===== config.mk =====
export PLATFORM = ihp-sg13g2
export DESIGN_NAME = rr_mux4to1
export DESIGN_NICKNAME = d
export VERILOG_FILES = /design/src/rtl/rr_mux4to1.sv
export SDC_FILE = /design/constraint.sdc
export NUM_CORES = 1
export LEC_CHECK = 0
export ABC_AREA = 0
export BUFFER_PORTS_ARGS = -buffer_cell sg13g2_buf_2
export CAP_MARGIN = 20
export CORE_AREA = 25 25 88 91
export DETAILED_ROUTE_END_ITERATION = 16
export DIE_AREA = 0 0 113 116
export PLACE_DENSITY_LB_ADDON = 0.05
export SLEW_MARGIN = 20
export SYNTH_ARGS = -nofsm -noshare
export SYNTH_HDL_FRONTEND = slang
export SYNTH_SLANG_ARGS = --single-unit
export TNS_END_PERCENT = 10

===== constraint.sdc =====
create_clock -name clk -period 1.4 [get_ports clk]
set_input_delay 0.07 -clock clk [delete_from_list [all_inputs] [get_ports clk]]
set_output_delay 0.07 -clock clk [all_outputs]
set_load 0.02 [all_outputs]

===== src/rtl/rr_mux4to1.sv =====
// Four-channel round-robin merge onto one registered output word with a 2-bit source tag.
// One cycle from rdyN to y; a drain and a refill can happen on the same edge.
module rr_mux4to1 #(
  parameter int WIDTH = 8
) (
  input  logic             clk,
  input  logic             rst_n,
  input  logic [WIDTH-1:0] d0,
  input  logic [WIDTH-1:0] d1,
  input  logic [WIDTH-1:0] d2,
  input  logic [WIDTH-1:0] d3,
  input  logic             v0,
  input  logic             v1,
  input  logic             v2,
  input  logic             v3,
  output logic             rdy0,
  output logic             rdy1,
  output logic             rdy2,
  output logic             rdy3,
  output logic [WIDTH-1:0] y,
  output logic [1:0]       sel,
  output logic             y_valid,
  input  logic             y_ready
);

  typedef enum logic {EMPTY = 1'b0, FULL = 1'b1} state_t;

  state_t           state_q, state_d;
  logic [WIDTH-1:0] y_q, y_d;
  logic [1:0]       sel_q, sel_d;
  logic [1:0]       last_q, last_d;

  logic             load;
  logic [3:0]       req;
  logic [3:0]       gnt;
  logic [1:0]       win;
  logic [1:0]       idx;
  logic             found;
  logic [WIDTH-1:0] win_dat;

  // Search starts one past the last winner so every requester is served within four grants.
  always_comb begin
    load  = (state_q == EMPTY) || y_ready;
    req   = {v3, v2, v1, v0};
    found = 1'b0;
    win   = last_q;
    idx   = last_q;
    for (int i = 1; i <= 4; i++) begin
      idx = last_q + 2'(i);
      if (!found && req[idx]) begin
        found = 1'b1;
        win   = idx;
      end
    end
    gnt = 4'b0000;
    // rst_n gates the grant so no channel sees an accept while the register is held in reset.
    if (rst_n && load && found) gnt[win] = 1'b1;
  end

  always_comb begin
    case (win)
      2'd0:    win_dat = d0;
      2'd1:    win_dat = d1;
      2'd2:    win_dat = d2;
      default: win_dat = d3;
    endcase
  end

  always_comb begin
    state_d = state_q;
    y_d     = y_q;
    sel_d   = sel_q;
    last_d  = last_q;
    if (load) begin
      if (found) begin
        state_d = FULL;
        y_d     = win_dat;
        sel_d   = win;
        last_d  = win;
      end else begin
        state_d = EMPTY;
      end
    end
  end

  always_ff @(posedge clk or negedge rst_n) begin
    if (!rst_n) begin
      state_q <= EMPTY;
      y_q     <= '0;
      sel_q   <= 2'd0;
      last_q  <= 2'd3;
    end else begin
      state_q <= state_d;
      y_q     <= y_d;
      sel_q   <= sel_d;
      last_q  <= last_d;
    end
  end

  assign rdy0    = gnt[0];
  assign rdy1    = gnt[1];
  assign rdy2    = gnt[2];
  assign rdy3    = gnt[3];
  assign y       = y_q;
  assign sel     = sel_q;
  assign y_valid = (state_q == FULL);

endmodule


==> impl_metrics.csv, run 1 <==
group,metric,value,unit
yosys,syn_inst,101,
routing,metal3WireLength,2.04,mm
die,die_h,116,µm
routing,drt_iter0_drc,53,
sta,worst_pin_slew,0.374,ns
placed_design,hpwlAfterDp,3.87,mm
global_routing,antenna_found_initial,0,
sta,drv_fanout,0,
yosys,ys_seq_area_frac,0.417,
sta,finalSetupTns,0,ns
routing,viasPerCell,5.81,
final_layout,drive_gt1_frac,0.370,
yosys,ys_warn_count,1,
final_layout,layout.cell_area.non_filler,0.00204,mm²
clocking,cts_buffer_depth,2,
yosys,syn-cell-area,0.00153,mm²
final_layout,num_antenna_cells,0,
global_routing,grt_start_max_net_pins,9,
outcome,status,"finished clean",
global_routing,grtUsageTotal,0.0485,
yosys,synth_top_area_frac,0.417,
pwr,vdd_drop_max,3.86,mV
clocking,cts_buffers,3,
pwr,p_leak,130,nW
routing,wl_per_cell,28.3,µm
yosys,yosys-top-cells-area,"dfrbpq_1, a22oi_1, nor2b_1",
clocking,clock_latency,0.17,ns
setup_path,worstPathMaxFanout,8,
routing,wl_metal2,2.53,mm
die,die_area,0.0131,mm²
final_layout,layout.nets,202,
yosys,ys_ff_latch,13,
placed_design,place_ws,0.170,ns
routing,routed_wl,4.58,mm
sta,finalHoldViolCount,0,
yosys,avgSynthCellArea,15.1,µm²
setup_path,cp_common_cell,"buf_2",
global_routing,grt_pass1_vias,1007,
clocking,postCtsSetupRepairBufs,0,
final_layout,fill_cells,261,
setup_path,critPathKind,"reg -> out",
routing,dr.pass1.iters,4,
routing,route.detailed.drc,0,
die,n_tap_cell,0,
sta,worst_slack,0.121,ns
clocking,clkTransAtPathRegs,0.07,ns
setup_path,end_kind,"output port",
global_routing,grt-ovfl-total,0,
yosys,yosysTopAreaCell,"dfrbpq_1",
pwr,cellPowerDensity,640,mW/mm²
sta,setup-violations-final,0,
clocking,root_buffer,"buf_2",
final_layout,syn_to_final_growth,33.2,%
placed_design,place_congestion,0.539,
clocking,htree_levels,1,
clocking,hold_buffers,0,
routing,wl_metal4,10,µm
setup_path,cp.arrival,1.21,ns
clocking,cts_sinks,13,
clocking,cts_tree,"done",
die,start_util,0.381,
worst_hold_path,timing.hold.worst.class,"in -> async",
setup_path,cp_slowest_stage_delay,0.22,ns
die,core_area,0.00401,mm²
sta,slew_viol_final,0,
setup_path,timing.critical_path.buf_inv,2,
setup_path,path_cells,"nand2_1, a21oi_1, or3_1, buf_2, nor3_1, buf_2",
routing,postRouteAntennaNets,0,
job,maxCapViolations,0,
placed_design,numPortBuffers,53,
yosys,syn_nets,140,
die,io_pins,54,
sta,timing.fmax,782,MHz
setup_path,crit_slowest_cell,"dfrbpq_1",
yosys,ys_types,21,
sta,fin_crit,1.28,ns
global_routing,grt_pass1_wl,6.90,mm
sta,skew,0.00569,ns
placed_design,placed_area,0.00200,mm²
die,die_w,113,µm
sta,fin_crit_sh,0.914,
die,row_count,17,
setup_path,setup.worst_path.start_class,"flip-flop",
setup_path,cp_data_required_time,1.33,ns
routing,route.vias.total,941,
sta,rsz0062_at_grt,"false",
setup_path,critical-path-top-delay-family,"simple AND/OR/NAND/NOR gates",
sta,relSlewSlack,0.851,
## layer usage
metal / up-vias / share of wire / track usage
Metal1: 506 / - / -
Metal2: 433 / 0.55 / 0.121
Metal3: 2 / 0.44 / 0.0767
Metal4: 0 / 0.0022 / 0
Metal5: - / 0 / 0
## repair_timing
action / 4_1_cts / 5_1_grt
hold endpoints to repair: 0 / 0
endpoints found under the setup margin: 0 / 1
gates resized for setup: 0 / 1
## power by group
group / internal, mW / switching [mW]
Clock: 0.0452 / 0.0737
Combinational: 0.201 / 0.291
Sequential: 0.651 / 0.0428
## metrics by stage
step	total power, mW	hold WS, ns	util	std cells
finish	1.30	0.0757	0.508	162
global route	1.38	0.0602	0.508	162
floorplan	1.02	0.167	-	101
CTS	1.32	0.0679	0.508	162
global placement	1.19	0.252	0.500	158
detailed placement	1.20	0.251	0.500	158
## cells in the mapped netlist (all sizes together)
cell    count
a21oi       5
nor4        1
and3        1
nor2b      17
dfrbpq     13
a221oi      8
inv         1
nand2b      3
or3         1
buf         6
nor3        6
a21o        2
nor2       13
a22oi      16
or2         2
o21ai       2
nand2       4
## worst paths after layout
check | from | endpoint | slack, ns | cells after the start
worst max-delay path | last_q[0] | rdy2 | 0.12 | 6
worst min-delay path | rst_n | y[6] | 0.08 | 1
max in group asynchronous | rst_n | y[2] | 0.86 | 3
min in group clk | y_ready | y_valid | 0.11 | 3
worst max register to register | last_q[0] | y[1] | 0.17 | 6
worst min register to register | y[2] | y[2] | 0.32 | 2
## kinds of logic (layout without fill, tap and decap cells)
family | Yosys count | count (layout) | share of synthesized area
AO/OA/AOI/OAI | 33 | 33 | 0.248
buffers and inverters | 7 | 68 | 0.0558
AND/OR/NAND/NOR | 48 | 48 | 0.280
flip-flops | 13 | 13 | 0.417
## flip-flops by register name, indices dropped and copies added (netlist names)
register / cells
last_q: 2
y: 8
sel: 2
y_valid: 1
## final cells by class
type                    count  area [µm²]  area share
clock inverters             1        5.44     0.00267
repair buffers             63         555       0.272
inverters                   1        5.44     0.00267
clock buffers               3        27.2      0.0134
flip-flops and latches     13         637       0.313
multi-input cells          81         807       0.396
## layout by cell type, fill, tap and decap left out, types with 4 or more instances in the layout
master and count:
a21oi_1 5, nor3_1 5, buf_1 9, dfrbpq_1 13, a22oi_1 16, nand2_1 4
a221oi_1 8, buf_2 57, nor2b_1 17, nor2_1 11
Note: power is estimated with default switching activity, not from simulation.
==> run 2, diff against run 1 <==
Settings changed: MAX_ROUTING_LAYER set to Metal4.
==> impl_metrics.csv, run 2 (synthesis gave the netlist of run 1 again) <==
group,metric,value,unit
outcome,status,"finished clean",
clocking,cts_tree,"done",
final_layout,layout.nets,202,
final_layout,final_util,0.508,
placed_design,place_congestion,0.670,
sta,skew,0.00601,ns
worst_hold_path,timing.hold.worst.class,"in -> async",
setup_path,reg2reg_slack,0.17,ns
pwr,switching_share,0.312,
clocking,postCtsSetupRepairBufs,0,
routing,maxUsedRoutingLayer,"Metal4",
pwr,power_frac_comb,0.377,
global_routing,antenna_found_initial,0,
sta,fin_crit_sh,0.910,
routing,routed_wl,4.59,mm
sta,finalSetupTns,0,ns
routing,wl_metal4,87,µm
setup_path,critPathKind,"reg -> out",
sta,timing.fmax,785,MHz
routing,route.vias.total,953,
setup_path,crit_slowest_cell,"dfrbpq_1",
setup_path,rr_startpoint,"last_q[0]",
sta,fin_crit,1.27,ns
clocking,root_buffer,"buf_2",
clocking,htree_levels,1,
die,core_area,0.00401,mm²
sta,finalHoldViolCount,0,
clocking,clock_latency,0.17,ns
die,die_w,113,µm
final_layout,final_cell_mix,"buf_2, nor2b_1, a22oi_1, dfrbpq_1, nor2_1",
clocking,cts_buffer_depth,2,
placed_design,place_ws,0.170,ns
sta,relSlewSlack,0.855,
pwr,intPower,897,µW
setup_path,path_cells,"nand2_1, a21oi_1, or3_1, buf_2, nor3_1, buf_2",
global_routing,grtUsageTotal,0.0668,
sta,drv_fanout,0,
routing,metal3WireLength,2.04,mm
pwr,p_leak,130,nW
setup_path,end_kind,"output port",
setup_path,cp_common_cell,"buf_2",
final_layout,syn_to_final_growth,33.2,%
clocking,hold_buffers,0,
routing,wl_metal2,2.46,mm
job,maxCapViolations,0,
sta,worst_pin_slew,0.364,ns
placed_design,hpwlAfterDp,3.87,mm
global_routing,grt_pass1_wl,6.90,mm
setup_path,cp.arrival,1.20,ns
sta,rsz0062_at_grt,"false",
pwr,vdd_drop_max,3.86,mV
die,io_pins,54,
pwr,total_power,1.30,mW
final_layout,drive_gt1_frac,0.370,
pwr,cellPowerDensity,640,mW/mm²
placed_design,placed_area,0.00200,mm²
sta,setup-violations-final,0,
sta,worst_slack,0.126,ns
die,n_tap_cell,0,
clocking,clkTransAtPathRegs,0.08,ns
placed_design,dp.cells,158,
final_layout,finalNonFillerCells,162,
pwr,power_frac_clock,0.091,
sta,whs,0.0784,ns
routing,route.detailed.drc,0,
placed_design,numPortBuffers,53,
final_layout,num_antenna_cells,0,
global_routing,grt_pass1_vias,1011,
global_routing,grt-ovfl-total,0,
routing,drt_iter0_drc,58,
final_layout,largest_reg_flops,8,
setup_path,setup.worst_path.start_class,"flip-flop",
setup_path,worstPathMaxFanout,8,
clocking,cts_sinks,13,
setup_path,cp_slowest_stage_delay,0.22,ns
setup_path,rr_endpoint,"y[1]",
setup_path,rr_worst_depth,6,
setup_path,startpoint,"last_q[0]",
sta,slew_viol_final,0,
clocking,cts_buffers,3,
routing,wl_per_cell,28.3,µm
routing,dr.pass1.iters,4,
global_routing,grt_start_max_net_pins,9,
final_layout,layout.cell_area.non_filler,0.00204,mm²
pwr,p_sw,407,µW
die,die_area,0.0131,mm²
routing,postRouteAntennaNets,0,
die,start_util,0.381,
die,die_h,116,µm
pwr,p_seq_frac,0.532,
final_layout,fill_cells,261,
routing,viasPerCell,5.88,
setup_path,cp_data_required_time,1.33,ns
final_layout,final_common_cell,"buf_2",
die,row_count,17,
-- run 2: cell counts in the layout (fill, tap and decap cells not counted) --
Identical to the previous run, type by type.
-- run 2: repair_timing --
item | in CTS | in global routing
resized for setup | 0 | 1
endpoints found under the setup margin | 0 | 1
hold endpoints to repair | 0 | 0
-- run 2: layout make-up --
type | count | area, µm² | share of cell area
clock buffer | 3 | 27.2 | 0.0134
clock inverter | 1 | 5.44 | 0.00267
inverter | 1 | 5.44 | 0.00267
multi-input combinational | 81 | 807 | 0.396
sequential | 13 | 637 | 0.313
timing repair buffer | 63 | 555 | 0.272
-- run 2: worst max-delay path by stage --
stage | endpoint | slack, ns
6_report | rdy2 | 0.13
5_1_grt | rdy2 | 0.02
4_1_cts | rdy2 | 0.07
3_5_place_dp | y[1] | 0.17
3_3_place_gp | y[5] | 0.20
2_1_floorplan | y[0] | 0.39
-- run 2: layer usage --
layer,GRT usage,vias up
Metal2,0.121,436
Metal3,0.0767,11
Metal1,-,506
Metal4,0,0
Metal5,-,-
-- run 2: power groups by stage --
stage	combinational (mW)	clock, mW	sequential [mW]
2_1_floorplan	0.260	0	0.760
3_3_place_gp	0.491	0	0.702
3_5_place_dp	0.498	0	0.703
4_1_cts	0.498	0.125	0.696
5_1_grt	0.542	0.138	0.705
6_report	0.492	0.118	0.694
-- run 2: worst max-delay path: cells and delay by family, from the launching register on --
kind / cells / cell delay [ns]
AND/OR/NAND/NOR: 3 / 0.42
AO/OA/AOI/OAI: 1 / 0.11
flip-flops: 1 / 0.22
buffers and inverters: 2 / 0.29
==> run 3, diff against run 2 <==
--- a/config.mk
+++ b/config.mk
@@ -12,4 +12,5 @@
 export DETAILED_ROUTE_END_ITERATION = 16
 export DIE_AREA = 0 0 113 116
+export GPL_TIMING_DRIVEN = 1
 export MAX_ROUTING_LAYER = Metal4
 export PLACE_DENSITY_LB_ADDON = 0.05
==> constraint.sdc (replaced) <==
create_clock -name clk -period 1.4 [get_ports clk]
set_input_delay 0.14 -clock clk [delete_from_list [all_inputs] [get_ports clk]]
set_output_delay 0.14 -clock clk [all_outputs]
set_load 0.02 [all_outputs]
==> impl_metrics.csv, run 3 (synthesis gave the netlist of run 1 again) <==
group,metric,value,unit
outcome,status,"finished clean",
routing,dr.pass1.iters,4,
die,n_tap_cell,0,
global_routing,antenna_found_initial,0,
sta,relSlewSlack,0.850,
sta,rsz0062_at_grt,"false",
sta,whs,0.165,ns
routing,viasPerCell,6.05,
sta,drv_fanout,0,
die,start_util,0.381,
final_layout,num_antenna_cells,0,
clocking,cts_buffer_depth,2,
setup_path,critPathKind,"reg -> out",
final_layout,final_common_cell,"buf_2",
pwr,vdd_drop_max,5.45,mV
die,die_h,116,µm
clocking,root_buffer,"buf_2",
placed_design,place_congestion,0.670,
routing,drt_iter0_drc,95,
routing,route.detailed.drc,0,
sta,skew,0.00565,ns
die,row_count,17,
setup_path,cp_data_required_time,1.26,ns
worst_hold_path,timing.hold.worst.class,"in -> reg",
die,die_area,0.0131,mm²
clocking,htree_levels,1,
final_layout,seq_area,637,µm²
final_layout,syn_to_final_growth,35.7,%
clocking,cts_sinks,13,
clocking,hold_buffers,0,
die,io_pins,54,
routing,wl_per_cell,28.3,µm
clocking,postCtsResizedCells,0,
placed_design,hpwlAfterDp,3.89,mm
global_routing,grtUsageTotal,0.0690,
sta,finalSetupTns,0,ns
sta,setup-violations-final,0,
final_layout,fill_cells,261,
sta,timing.fmax,798,MHz
setup_path,worstPathMaxFanout,7,
final_layout,final_cell_mix,"buf_2, nor2b_1, a22oi_1, dfrbpq_1, nor2_1",
sta,fin_crit_sh,0.895,
sta,fin_crit,1.25,ns
final_layout,largest_reg_flops,8,
placed_design,dp.cells,159,
global_routing,grt_pass1_wl,7.07,mm
final_layout,multi_input_area,807,µm²
pwr,cellPowerDensity,649,mW/mm²
clocking,cts_buffers,3,
global_routing,grt-ovfl-total,0,
clocking,cts_tree,"done",
setup_path,setup.worst_path.start_class,"flip-flop",
final_layout,drive_gt1_frac,0.374,
global_routing,grt_pass1_vias,1021,
clocking,clock_latency,0.18,ns
sta,finalHoldViolCount,0,
clocking,clkTransAtPathRegs,0.08,ns
pwr,p_leak,128,nW
setup_path,cp.arrival,1.11,ns
global_routing,grt_start_max_net_pins,9,
die,die_w,113,µm
final_layout,finalNonFillerCells,163,
die,core_area,0.00401,mm²
job,maxCapViolations,0,
setup_path,end_kind,"output port",
sta,worst_pin_slew,0.376,ns
routing,postRouteAntennaNets,0,
sta,slew_viol_final,0,
routing,routed_wl,4.62,mm
clocking,postCtsSetupRepairBufs,0,
placed_design,numPortBuffers,53,
final_layout,layout.nets,203,
routing,route.vias.total,986,
-- run 3: cell count changes in the layout (fill, tap and decap cells not counted) --
cell	delta
buf_8	+2
buf_2	-1
-- run 3: worst max-delay path: stages, from the launching register on --
cell,delay (ns)
dfrbpq_1,0.19
nor2b_1,0.08
nor2_1,0.23
nand2_1,0.17
nor3_1,0.12
buf_2,0.13
-- run 3: metrics by stage --
step	area, µm²	setup slack (ns)	util	total power, mW
detailed placement	2040	0.115	0.510	1.24
finish	2080	0.148	0.518	1.35
global route	2080	0.0252	0.518	1.44
CTS	2080	0.138	0.518	1.36
global placement	2040	0.134	0.510	1.23
floorplan	1530	0.340	-	1.02
-- run 3: cell type report --
type | count | area share
clock inverters | 1 | 0.00262
flip-flops and latches | 13 | 0.307
repair buffers | 64 | 0.286
multi-input cells | 81 | 0.389
clock buffers | 3 | 0.0131
inverters | 1 | 0.00262
-- run 3: worst paths after layout --
| check | to | slack [ns] | cells after the start | from |
|---|---|---|---|---|
| worst max-delay path | rdy0 | 0.15 | 5 | y_valid |
| worst min-delay path | y_valid | 0.16 | 3 | y_ready |
| worst max register to register | y[0] | 0.20 | 7 | last_q[0] |
| worst min register to register | y[1] | 0.32 | 2 | y[1] |
| max in group asynchronous | sel[1] | 0.92 | 2 | rst_n |
| min in group asynchronous | y[6] | 0.21 | 1 | rst_n |
-- run 3: report_power, final --
| group | internal, mW | switching [mW] | total (mW) |
|---|---|---|---|
| combinational | 0.230 | 0.293 | 0.523 |
| clock | 0.0455 | 0.0845 | 0.130 |
| sequential | 0.650 | 0.0441 | 0.694 |
-- run 3: metal layers --
layer | track usage | wire [µm] | vias to the layer above
Metal5 | - | 0 | -
Metal4 | 0 | 126 | 0
Metal3 | 0.0784 | 2040 | 31
Metal2 | 0.126 | 2450 | 443
Metal1 | - | - | 512
